File: config.mk
export PLATFORM = asap7
export DESIGN_NAME = carregador_ram
export DESIGN_NICKNAME = d
export VERILOG_FILES = /design/src/rtl/sap1_pkg.sv /design/src/rtl/carregador_ram.sv
export SDC_FILE = /design/constraint.sdc
export NUM_CORES = 1
export LEC_CHECK = 0
export ABC_AREA = 1
export ABC_CLOCK_PERIOD_IN_PS = 250
export BUFFER_PORTS_ARGS = -buffer_cell BUFx2_ASAP7_75t_R
export CORE_ASPECT_RATIO = 0.8
export CORE_UTILIZATION = 30
export CORNER = TC
export DETAILED_ROUTE_END_ITERATION = 7
export PLACE_DENSITY_LB_ADDON = 0.25
export SYNTH_ARGS = -nofsm -noshare
export SYNTH_HDL_FRONTEND = slang
export SYNTH_SLANG_ARGS = --single-unit
File: constraint.sdc
# times in ps, capacitances in fF
create_clock -name clk -period 250 [get_ports clk]
set_input_delay 12.5 -clock clk [delete_from_list [all_inputs] [get_ports clk]]
set_output_delay 12.5 -clock clk [all_outputs]
set_load 1 [all_outputs]
File: src/rtl/sap1_pkg.sv
// Shared SAP-1 definitions: loader FSM states, opcode constants and an 8-bit
// wrap-around add helper.
package sap1_pkg;

  typedef enum logic [1:0] {
    OCIOSO    = 2'd0,
    ESPERA    = 2'd1,
    ESCRITA   = 2'd2,
    CONCLUIDO = 2'd3
  } estado_t;

  localparam logic [3:0] LDA = 4'h0;
  localparam logic [3:0] ADD = 4'h1;
  localparam logic [3:0] SUB = 4'h2;
  localparam logic [3:0] OUT = 4'hE;
  localparam logic [3:0] HLT = 4'hF;

  function automatic logic [7:0] soma8(input logic [7:0] a, input logic [7:0] b);
    return a + b;
  endfunction

endpackage

File: src/rtl/carregador_ram.sv
// Loads PALAVRAS bytes into the external 16x8 SAP-1 program memory, holding the CPU while open.
// Write strobe one cycle after each accepted byte; dado_pronto drops during the write (1 byte / 2 cycles).
module carregador_ram
  import sap1_pkg::*;
#(
  parameter int PALAVRAS = 16
) (
  input  logic       clk,
  input  logic       clr_n,
  input  logic       iniciar,
  input  logic       abortar,
  input  logic [7:0] dado,
  input  logic       dado_valido,
  output logic       dado_pronto,
  output logic       mem_we,
  output logic [3:0] mem_endereco,
  output logic [7:0] mem_dado,
  output logic       carregando,
  output logic       concluido,
  output logic [4:0] contagem,
  output logic [7:0] soma,
  output logic       cpu_clr_n
);

  localparam logic [4:0] ULTIMA = 5'(PALAVRAS);

  estado_t    estado_q;
  logic       pronto_q;
  logic       we_q;
  logic       carregando_q;
  logic       concluido_q;
  logic [3:0] endereco_q;
  logic [7:0] dado_q;
  logic [4:0] contagem_q;
  logic [7:0] soma_q;
  logic [4:0] contagem_d;
  logic [7:0] soma_d;

  always_comb begin
    contagem_d = contagem_q + 5'd1;
    soma_d     = soma8(soma_q, dado_q);
  end

  always_ff @(posedge clk or negedge clr_n) begin
    if (!clr_n) begin
      estado_q     <= OCIOSO;
      pronto_q     <= 1'b0;
      we_q         <= 1'b0;
      carregando_q <= 1'b0;
      concluido_q  <= 1'b0;
      endereco_q   <= 4'd0;
      dado_q       <= 8'd0;
      contagem_q   <= 5'd0;
      soma_q       <= 8'd0;
    end else begin
      case (estado_q)
        OCIOSO, CONCLUIDO: begin
          if (iniciar && !abortar) begin
            estado_q     <= ESPERA;
            pronto_q     <= 1'b1;
            carregando_q <= 1'b1;
            concluido_q  <= 1'b0;
            contagem_q   <= 5'd0;
            soma_q       <= 8'd0;
          end
        end
        // Abort wins over a simultaneous handshake: the offered byte is dropped.
        ESPERA: begin
          if (abortar) begin
            estado_q     <= OCIOSO;
            pronto_q     <= 1'b0;
            carregando_q <= 1'b0;
          end else if (dado_valido && pronto_q) begin
            estado_q   <= ESCRITA;
            pronto_q   <= 1'b0;
            we_q       <= 1'b1;
            endereco_q <= contagem_q[3:0];
            dado_q     <= dado;
          end
        end
        ESCRITA: begin
          we_q       <= 1'b0;
          contagem_q <= contagem_d;
          soma_q     <= soma_d;
          if (contagem_d == ULTIMA) begin
            estado_q     <= CONCLUIDO;
            concluido_q  <= 1'b1;
            carregando_q <= 1'b0;
          end else if (abortar) begin
            estado_q     <= OCIOSO;
            carregando_q <= 1'b0;
          end else begin
            estado_q <= ESPERA;
            pronto_q <= 1'b1;
          end
        end
        default: estado_q <= OCIOSO;
      endcase
    end
  end

  assign dado_pronto  = pronto_q;
  assign mem_we       = we_q;
  assign mem_endereco = endereco_q;
  assign mem_dado     = dado_q;
  assign carregando   = carregando_q;
  assign concluido    = concluido_q;
  assign contagem     = contagem_q;
  assign soma         = soma_q;
  assign cpu_clr_n    = ~carregando_q;

endmodule

==> results of run 1 <==
## timing repair
action,CTS,global route
hold buffers,22,0
gates cloned,0,0
pin swaps,1,1
endpoints found under the setup margin,9,1
setup buffers,2,3
hold endpoints to repair,40,0
## area by class of cell
| class | instances | area (µm²) | share of cell area [%] |
|---|---|---|---|
| tie | 31 | 1.356 | 3.569 |
| multi-input combinational | 125 | 13.65 | 35.92 |
| clock inverter | 1 | 0.07290 | 0.1919 |
| inverter | 44 | 2.085 | 5.487 |
| clock buffer | 7 | 0.8894 | 2.341 |
| sequential | 31 | 11.75 | 30.93 |
| timing repair buffer | 83 | 6.386 | 16.81 |
| tap | 62 | 1.808 | 4.758 |
## report_power, final
part / total (mW) / switching (mW) / internal, mW
Clock: 0.122 / 0.0541 / 0.0677
Combinational: 0.722 / 0.367 / 0.355
Sequential: 0.295 / 0.0577 / 0.238
## kinds of logic (layout without fill, tap and decap cells)
family / Yosys count / in the layout / share of synthesized area, %
AND/OR/NAND/NOR: 60 / 60 / 20.67
AO/OA/AOI/OAI: 54 / 54 / 21.60
buffers and inverters: 47 / 135 / 9.162
flip-flops: 31 / 31 / 41.96
XOR/XNOR: 10 / 10 / 5.726
adder cells (fa/ha/maj): 1 / 1 / 0.7288
other: 1 / 31 / 0.1562
## worst paths after layout
check | depth (start not counted) | start | to | slack [ps]
setup / recovery | 8 | estado_q[0]$_DFFE_PN0P_ | soma[0]$_DFFE_PN0P_ | 7
hold / removal | 4 | dado[6] | mem_dado[6]$_DFFE_PN0P_ | 11
setup reg to reg | 8 | estado_q[0]$_DFFE_PN0P_ | soma[0]$_DFFE_PN0P_ | 7
max in group asynchronous | 5 | clr_n | estado_q[1]$_DFFE_PN0P_ | 179
min in group asynchronous | 5 | clr_n | contagem[1]$_DFFE_PN0P_ | 11
hold reg to reg | 1 | soma[1]$_DFFE_PN0P_ | soma[1]$_DFFE_PN0P_ | 55
## placed cells by master, fill, tap and decap left out, drive strengths merged
cell       synthesis  final
OR3                2      2
DFFASRHQN         31     31
AO32               1      1
AND2               6      6
TIEHI              1     31
FA                 1      1
NAND2             21     21
AO21              18     18
INV               44     45
OAI22              3      3
AOI211             2      2
NOR2              29     29
NOR3               1      1
AOI21             10     10
XOR2              10     10
BUF                3     90
AO22               2      2
AND3               1      1
OA21               6      6
OAI21             12     12
## routing by layer
layer / up-vias / track usage (%)
M5: 0 / 1.302
M2: 1115 / 12.11
M6: 0 / 0
M4: 30 / 2.299
M7: - / 0
M3: 93 / 9.803
M1: 831 / -
## flip-flops by register name, indices dropped and copies added (netlist names)
name	flops
mem_dado	8
soma	8
contagem	5
mem_endereco	4
estado_q	2
carregando	1
concluido	1
dado_pronto	1
mem_we	1
## critical path: stages, from the launching register on
cell	delay, ps
DFFASRHQNx1	71
BUFx3	29
NOR2x2	14
NOR2x2	12
OA21x2	23
NOR2x2	22
INVx5	15
OA21x2	29
NOR2x2	9
==> impl_metrics.tcl, run 1 <==
set metrics [dict create \
    cts_resized 0 \
    drtAntennaViolNets 0 \
    worst_ep_required_time_ps 289 \
    placed_cells 349 \
    top_layer "M5" \
    grtUsageTotal_pct 5.222 \
    worstPathArrival_ps 282 \
    cts_buffer_depth 2 \
    final_core_util_pct 42.24 \
    grt_pass1_vias 2016 \
    htree_levels 2 \
    routedLengthm2_um 229 \
    cap_violations 0 \
    tightest_slew_ps 127.8 \
    start_util_pct 31.14 \
    cts_tree "done" \
    tns_ps 0 \
    p_leak_nw 25.59 \
    finalSetupViolCount 0 \
    grt_max_degree 28 \
    final_nets 335 \
    dp_slack_ps -0.8167 \
    synth.top_cells.by_area "DFFASRHQNx1, NOR2x1, NAND2x1" \
    fillers 493 \
    instances_no_fill 384 \
    clk_pin_slew_ps 21 \
    power_mw 1.140 \
    fp.coreArea_um2 89.94 \
    rsz0062_at_grt "no" \
    yosysTopAreaCellShare_pct 41.96 \
    critical_path_class "flip-flop to flip-flop" \
    max_freq_ghz 4.114 \
    power_density_nw_per_um2 30000 \
    finalCritPeriodShare_pct 97.24 \
    final.setup_skew_ps 3.292 \
    cts_num_sinks 31 \
    drt-initial-drc-count 42 \
    numCtsBuffers 5 \
    synth_cell_types 30 \
    drive_above_1_share_pct 41.61 \
    die_area_um2 136.2 \
    drtPass1Iterations 3 \
    gr-total-overflow 0 \
    hpwl_um 414.9 \
    peakVddDrop_v 0.007041 \
    wl_m4_um 46 \
    rows 31 \
    clk_latency_ps 55 \
    synthArstFlopShare_pct 100.0 \
    synthFlopType "DFFASRHQNx1" \
    synth_top_area_cell "DFFASRHQNx1" \
    diodes 0 \
    drc 0 \
    relSlewSlack_pct 60.06 \
    io_pins 43 \
    hold_path_class "primary input to flip-flop" \
    yosys-top-cells-count "INVx1, DFFASRHQNx1, NOR2x1" \
    areaGrowthSynthToFinish_pct 35.66 \
    period_minus_slack_ps 243.1 \
    synth-seq-cells 31 \
    postLayoutCellArea_um2 38.00 \
    fp.dieH_um 10.64 \
    vias 2069 \
    setup_slack_ps 6.910 \
    vias_per_cell 5.388 \
    cp-start-kind "flip-flop" \
    grt_pass1_wl_um 914 \
    slew_violations 0 \
    cp-end-kind "flip-flop" \
    wl_um 547 \
    m3_length_um 253 \
    synth.avg_cell_area_um2 0.1373 \
    status "finished, final reports clean" \
    cp_max_fo 7 \
    synth_most_common_cell "INVx1" \
    fp.dieW_um 12.80 \
    synthesis.instances 204 \
    cts_root_buf "BUFx4" \
    placed_area_um2 34.93 \
    routedWlPerCell_um 1.424 \
    ys_seq_area_share_pct 41.96 \
    gp_congestion 0.5217 \
    synth_warnings 1 \
    hold_viol 0 \
    io_buffers 42 \
    netlist_area_um2 28.01 \
    hold_ws_ps 10.64 \
]
(Power assumes the default switching activity.)
==> inputs of run 2 (changes only) <==
--- a/config.mk
+++ b/config.mk
@@ -6,12 +6,13 @@
 export NUM_CORES = 1
 export LEC_CHECK = 0
 export ABC_AREA = 1
-export ABC_CLOCK_PERIOD_IN_PS = 250
+export ABC_CLOCK_PERIOD_IN_PS = 220
 export BUFFER_PORTS_ARGS = -buffer_cell BUFx2_ASAP7_75t_R
 export CORE_ASPECT_RATIO = 0.8
 export CORE_UTILIZATION = 30
 export CORNER = TC
 export DETAILED_ROUTE_END_ITERATION = 7
+export GPL_TIMING_DRIVEN = 0
 export PLACE_DENSITY_LB_ADDON = 0.25
 export SYNTH_ARGS = -nofsm -noshare
 export SYNTH_HDL_FRONTEND = slang
==> constraint.sdc (replaced) <==
# times in ps, capacitances in fF
create_clock -name clk -period 220 [get_ports clk]
set_input_delay 11 -clock clk [delete_from_list [all_inputs] [get_ports clk]]
set_output_delay 11 -clock clk [all_outputs]
set_load 1 [all_outputs]
==> run 2 against run 1 <==
- the flow now finishes with violations (negative setup slack)
- flip-flop and latch count unchanged
- register-to-register slack got worse by 33 ps
- design area increased by 6.9%
- utilization increased by 2.9 points
- hold slack got worse by 2.3 ps
==> impl_metrics.tcl, run 2 (synthesis gave the netlist of run 1 again) <==
set metrics [dict create \
    htree_levels 2 \
    tns_ps -414.3 \
    cts_num_sinks 31 \
    numCtsBuffers 5 \
    period_minus_slack_ps 246.3 \
    io_pins 43 \
    diodes 0 \
    power_density_nw_per_um2 34150 \
    reg2reg_depth 8 \
    slew_violations 0 \
    drt-initial-drc-count 61 \
    status "complete, but fails checks" \
    grt_pass1_vias 2029 \
    hold_ws_ps 8.366 \
    rows 31 \
    cp-start-kind "flip-flop" \
    routedWlPerCell_um 1.501 \
    cp_slowest_cell "DFFASRHQNx1" \
    fp.dieW_um 12.80 \
    finalSetupViolCount 31 \
    grt_pass1_wl_um 948 \
    io_buffers 42 \
    tightest_slew_ps 139.5 \
    critPathTopFamily "flip-flops" \
    drc 0 \
    grtUsageTotal_pct 5.516 \
    critPathMostFrequentCell "NOR2x2" \
    placed_area_um2 34.19 \
    max_freq_ghz 4.060 \
    final_core_util_pct 45.18 \
    cap_violations 0 \
    grt_max_degree 32 \
    cp_max_fo 7 \
    cp-end-kind "flip-flop" \
    vias 2152 \
    final.setup_skew_ps 2.841 \
    fp.coreArea_um2 89.94 \
    crit_buf_inv 2 \
    cts_buffer_depth 2 \
    gp_congestion 0.5368 \
    clk_latency_ps 55 \
    layout_commonest_cell "BUFx2" \
    hold_path_class "primary input to async pin" \
    p_leak_nw 30.52 \
    finalCritPeriodShare_pct 112.0 \
    drtPass1Iterations 3 \
    relSlewSlack_pct 56.39 \
    final_nets 350 \
    vias_per_cell 5.393 \
    drive_above_1_share_pct 47.48 \
    wl_um 599 \
    clk_pin_slew_ps 21 \
    postLayoutCellArea_um2 40.63 \
    timing.rr.end "soma[0]$_DFFE_PN0P_" \
    cts_root_buf "BUFx4" \
    placed_cells 338 \
    worstPathArrival_ps 284 \
    areaGrowthSynthToFinish_pct 45.08 \
    r2r-start "estado_q[0]$_DFFE_PN0P_" \
    mostFrequentLayoutCells "BUFx2, INVx1, DFFASRHQNx1, TIEHIx1, BUFx3" \
    fp.dieH_um 10.64 \
    hpwl_um 423.8 \
    violations "negative setup slack" \
    r2r_slack_ps -26 \
    gr-total-overflow 0 \
    cpPeakStageDelay_ps 70 \
    critical_path_class "flip-flop to flip-flop" \
    instances_no_fill 399 \
    setup_slack_ps -26.33 \
    cts_tree "done" \
    worst_ep_required_time_ps 258 \
    peakVddDrop_v 0.009101 \
    cp_cell_sequence "BUFx3, NOR2x2, NOR2x2, OA21x2, NOR2x2, INVx5, OA21x2, NOR2x2" \
    drtAntennaViolNets 0 \
    start_util_pct 31.14 \
    rsz0062_at_grt "yes" \
    hold_viol 0 \
    die_area_um2 136.2 \
]
[run 2: cell types whose count changed in the layout (fill, tap and decap cells not counted), moves of 2 or more]
cell and change:
NOR2x1 -7, BUFx3 +8, NAND2x2 +2, NOR2x2 +7, INVx2 +2, BUFx12f +2, INVx1 -2, BUFx6f +7
NAND2x1 -2
[run 2: layout make-up]
type                            count  area [µm²]
Clock buffer                        7      0.7873
Sequential cell                    31       11.75
Buffer                              3      0.5978
Tap cell                           62       1.808
Fill cell                         468       49.31
Tie cell                           31       1.356
Inverter                           44       2.129
Timing Repair Buffer               95       7.888
Clock inverter                      1     0.08748
Multi-Input combinational cell    125       14.23
[run 2: report_power, final]
part           switching, mW  internal [mW]  leakage [nW]
combinational          0.440          0.472          24.2
sequential            0.0775          0.270          5.21
clock                 0.0614         0.0666          1.07
total                  0.579          0.808          30.5
[run 2: metrics by stage]
stage	setup slack, ps	total power, mW
6_report	-26.33	1.388
5_1_grt	-31.99	1.446
4_1_cts	-26.77	1.323
3_5_place_dp	-45.75	1.092
3_3_place_gp	-44.14	1.087
2_1_floorplan	-26.41	0.9446
[run 2: worst reg2reg max path, delay by kind of cell, from the launching register on]
kind                   cells  stage delay (ps)
AO/OA/AOI/OAI              2               53
buffers and inverters      2               47
flip-flops                 1               70
AND/OR/NAND/NOR            4               60
[run 2: worst max path at each step]
stage                                        from                   to  slack (ps)  depth (start not counted)
final                     estado_q[0]$_DFFE_PN0P_  soma[0]$_DFFE_PN0P_         -26                          8
after global routing      estado_q[0]$_DFFE_PN0P_  soma[0]$_DFFE_PN0P_         -32                          8
after CTS                 estado_q[1]$_DFFE_PN0P_  soma[0]$_DFFE_PN0P_         -27                          9
after detailed placement  estado_q[1]$_DFFE_PN0P_  soma[5]$_DFFE_PN0P_         -46                          8
after global placement    estado_q[1]$_DFFE_PN0P_  soma[5]$_DFFE_PN0P_         -44                          8
after floorplan           estado_q[0]$_DFFE_PN0P_  soma[5]$_DFFE_PN0P_         -26                          8
[run 2: what timing repair did]
| action | CTS | global route |
|---|---|---|
| resized for setup | 11 | 10 |
| setup buffers | 18 | 15 |
| endpoints found under the hold margin | 40 | 0 |
| pin swaps | 12 | 7 |
| hold buffers | 19 | 0 |
| gates cloned | 1 | 0 |
| endpoints found under the setup margin | 31 | 31 |
[run 2: per-layer routing]
metal  routed length (µm)  part of all wire (%)  up-vias  global-route usage, %
M7                      0                     0        -                      0
M5                     25                   4.2        0                  2.076
M3                    289                    48       85                  10.74
M4                     36                   6.0       30                  1.629
M6                      0                     0        0                      0
M2                    248                    41     1176                  12.45
M1                      -                     -      861                      -
==> inputs of run 3 (changes only) <==
--- a/config.mk
+++ b/config.mk
@@ -14,6 +14,7 @@
 export DETAILED_ROUTE_END_ITERATION = 7
 export GPL_TIMING_DRIVEN = 0
 export PLACE_DENSITY_LB_ADDON = 0.25
+export SKIP_CTS_REPAIR_TIMING = 1
 export SYNTH_ARGS = -nofsm -noshare
 export SYNTH_HDL_FRONTEND = slang
 export SYNTH_SLANG_ARGS = --single-unit
==> constraint.sdc (replaced) <==
# times in ps, capacitances in fF
create_clock -name clk -period 220 [get_ports clk]
set_input_delay 11 -clock clk [delete_from_list [all_inputs] [get_ports clk]]
set_output_delay 11 -clock clk [all_outputs]
set_load 2 [all_outputs]
==> run 3 against run 2 <==
- the flow still finishes with violations (negative setup slack)
- highest routed layer unchanged
- global-route usage shrank 0.25 points
- cell count shrank 3.5%
- worst setup slack lost 5.6 ps
- sequential power grew 5%
- clock-buffer cell count grew 1
- utilization shrank 1.3 points
- wire length grew 0.17%
- first-iteration DRC count shrank 31%
- critical path depth is the same
- die area is the same
- clock power is essentially flat
==> impl_metrics.tcl, run 3 (synthesis gave the netlist of run 1 again) <==
set metrics [dict create \
    status "complete, but fails checks" \
    violations "negative setup slack" \
    cts_buffer_depth 2 \
    period_minus_slack_ps 251.9 \
    wl_um 600 \
    cp_cell_sequence "INVx3, NOR2x2, NOR2x2, OA21x2, NOR2x2, INVx5, OA21x2, NOR2x2" \
    postLayoutCellArea_um2 39.47 \
    worst_ep_required_time_ps 256 \
    drtAntennaViolNets 0 \
    clk_latency_ps 54 \
    mostFrequentLayoutCells "BUFx2, INVx1, DFFASRHQNx1, TIEHIx1, NAND2x1" \
    rows 31 \
    grt_max_degree 32 \
    critPathMostFrequentCell "NOR2x2" \
    cp-start-kind "flip-flop" \
    peakVddDrop_v 0.009124 \
    placed_area_um2 34.19 \
    setup_slack_ps -31.95 \
    power_density_nw_per_um2 34140 \
    finalSetupViolCount 29 \
    drive_above_1_share_pct 45.82 \
    areaGrowthSynthToFinish_pct 40.92 \
    slew_violations 0 \
    grt_pass1_vias 1809 \
    numCtsBuffers 5 \
    gp_congestion 0.5364 \
    cp-end-kind "flip-flop" \
    cts_tree "done" \
    cts_root_buf "BUFx4" \
    fp.dieW_um 12.80 \
    grt_pass1_wl_um 892 \
    vias 2145 \
    crit_buf_inv 2 \
    cp_slowest_cell "DFFASRHQNx1" \
    routedWlPerCell_um 1.558 \
    gr-total-overflow 0 \
    fp.coreArea_um2 89.94 \
    drc 0 \
    layout_commonest_cell "BUFx2" \
    cpPeakStageDelay_ps 79 \
    io_pins 43 \
    worstPathArrival_ps 288 \
    p_leak_nw 29.16 \
    drt-initial-drc-count 42 \
    relSlewSlack_pct 71.95 \
    hold_path_class "primary input to flip-flop" \
    start_util_pct 31.14 \
    hold_viol 0 \
    cp_max_fo 7 \
    max_freq_ghz 3.969 \
    critPathTopFamily "flip-flops" \
    grtUsageTotal_pct 5.261 \
    vias_per_cell 5.571 \
    cap_violations 0 \
    clk_pin_slew_ps 22 \
    diodes 0 \
    hpwl_um 424.6 \
    final_nets 336 \
    htree_levels 2 \
    drtPass1Iterations 2 \
    critical_path_class "flip-flop to flip-flop" \
    finalCritPeriodShare_pct 114.5 \
    final.setup_skew_ps 3.705 \
    fp.dieH_um 10.64 \
    io_buffers 42 \
    die_area_um2 136.2 \
    rsz0062_at_grt "yes" \
    tightest_slew_ps 89.76 \
    tns_ps -600.9 \
    cts_num_sinks 31 \
]
## run 3: cell types whose count changed in the layout (fill, tap and decap cells not counted), moves of 2 or more
cell	before	now
BUFx2	63	65
INVx1	37	39
NOR2x1	16	13
BUFx3	26	12
INVx2	4	2
NOR2x2	13	16
## run 3: layout make-up
type	count	area, µm²
fillers	489	50.48
multi-input cells	125	14.42
flip-flops and latches	31	11.75
repair buffers	81	6.590
inverters	44	2.085
well taps	62	1.808
tie cells	31	1.356
clock buffers	8	0.8602
plain buffers	3	0.5978
## run 3: routing by layer
layer	up-vias	part of all wire (%)	global-route usage [%]	wire, µm
M3	117	46	9.162	277
M5	0	4.3	2.045	26
M6	0	0	0	0
M4	30	8.3	1.978	50
M2	1165	41	12.70	245
M1	833	-	-	-
M7	-	0	0	0
## run 3: path summary, 6_finish.rpt
kind | cells past startpoint | startpoint | to | slack (ps)
max in group asynchronous | 5 | clr_n | soma[7]$_DFFE_PN0P_ | 133
max reg2reg | 8 | estado_q[0]$_DFFE_PN0P_ | soma[0]$_DFFE_PN0P_ | -32
min in group asynchronous | 4 | clr_n | contagem[4]$_DFFE_PN0P_ | 2
max | 8 | estado_q[0]$_DFFE_PN0P_ | soma[0]$_DFFE_PN0P_ | -32
min | 4 | abortar | estado_q[0]$_DFFE_PN0P_ | 1
min reg2reg | 1 | concluido$_DFFE_PN0P_ | concluido$_DFFE_PN0P_ | 57
## run 3: stage by stage
| step | hold WS (ps) | total power [mW] | utilization, % | setup WS [ps] | cells |
|---|---|---|---|---|---|
| 2_1_floorplan | -10.16 | 0.9732 | - | -26.63 | 234 |
| 3_3_place_gp | 37.54 | 1.116 | 38.01 | -44.10 | 338 |
| 3_5_place_dp | 37.96 | 1.121 | 38.01 | -43.53 | 338 |
| 4_1_cts | -23.94 | 1.250 | 38.97 | -48.79 | 346 |
| 5_1_grt | 1.534 | 1.407 | 43.88 | -37.71 | 385 |
| 6_report | 0.9765 | 1.348 | 43.88 | -31.95 | 385 |
## run 3: worst register-to-register path, stage delays in order (launching register included)
cell	delay, ps
DFFASRHQNx1	79
INVx3	21
NOR2x2	19
NOR2x2	12
OA21x2	26
NOR2x2	22
INVx5	17
OA21x2	29
NOR2x2	10
## run 3: power breakdown
| group | switching [mW] | internal [mW] | total, mW |
|---|---|---|---|
| clock | 0.0590 | 0.0689 | 0.128 |
| sequential | 0.0956 | 0.270 | 0.366 |
| combinational | 0.437 | 0.416 | 0.854 |
| total | 0.592 | 0.756 | 1.35 |
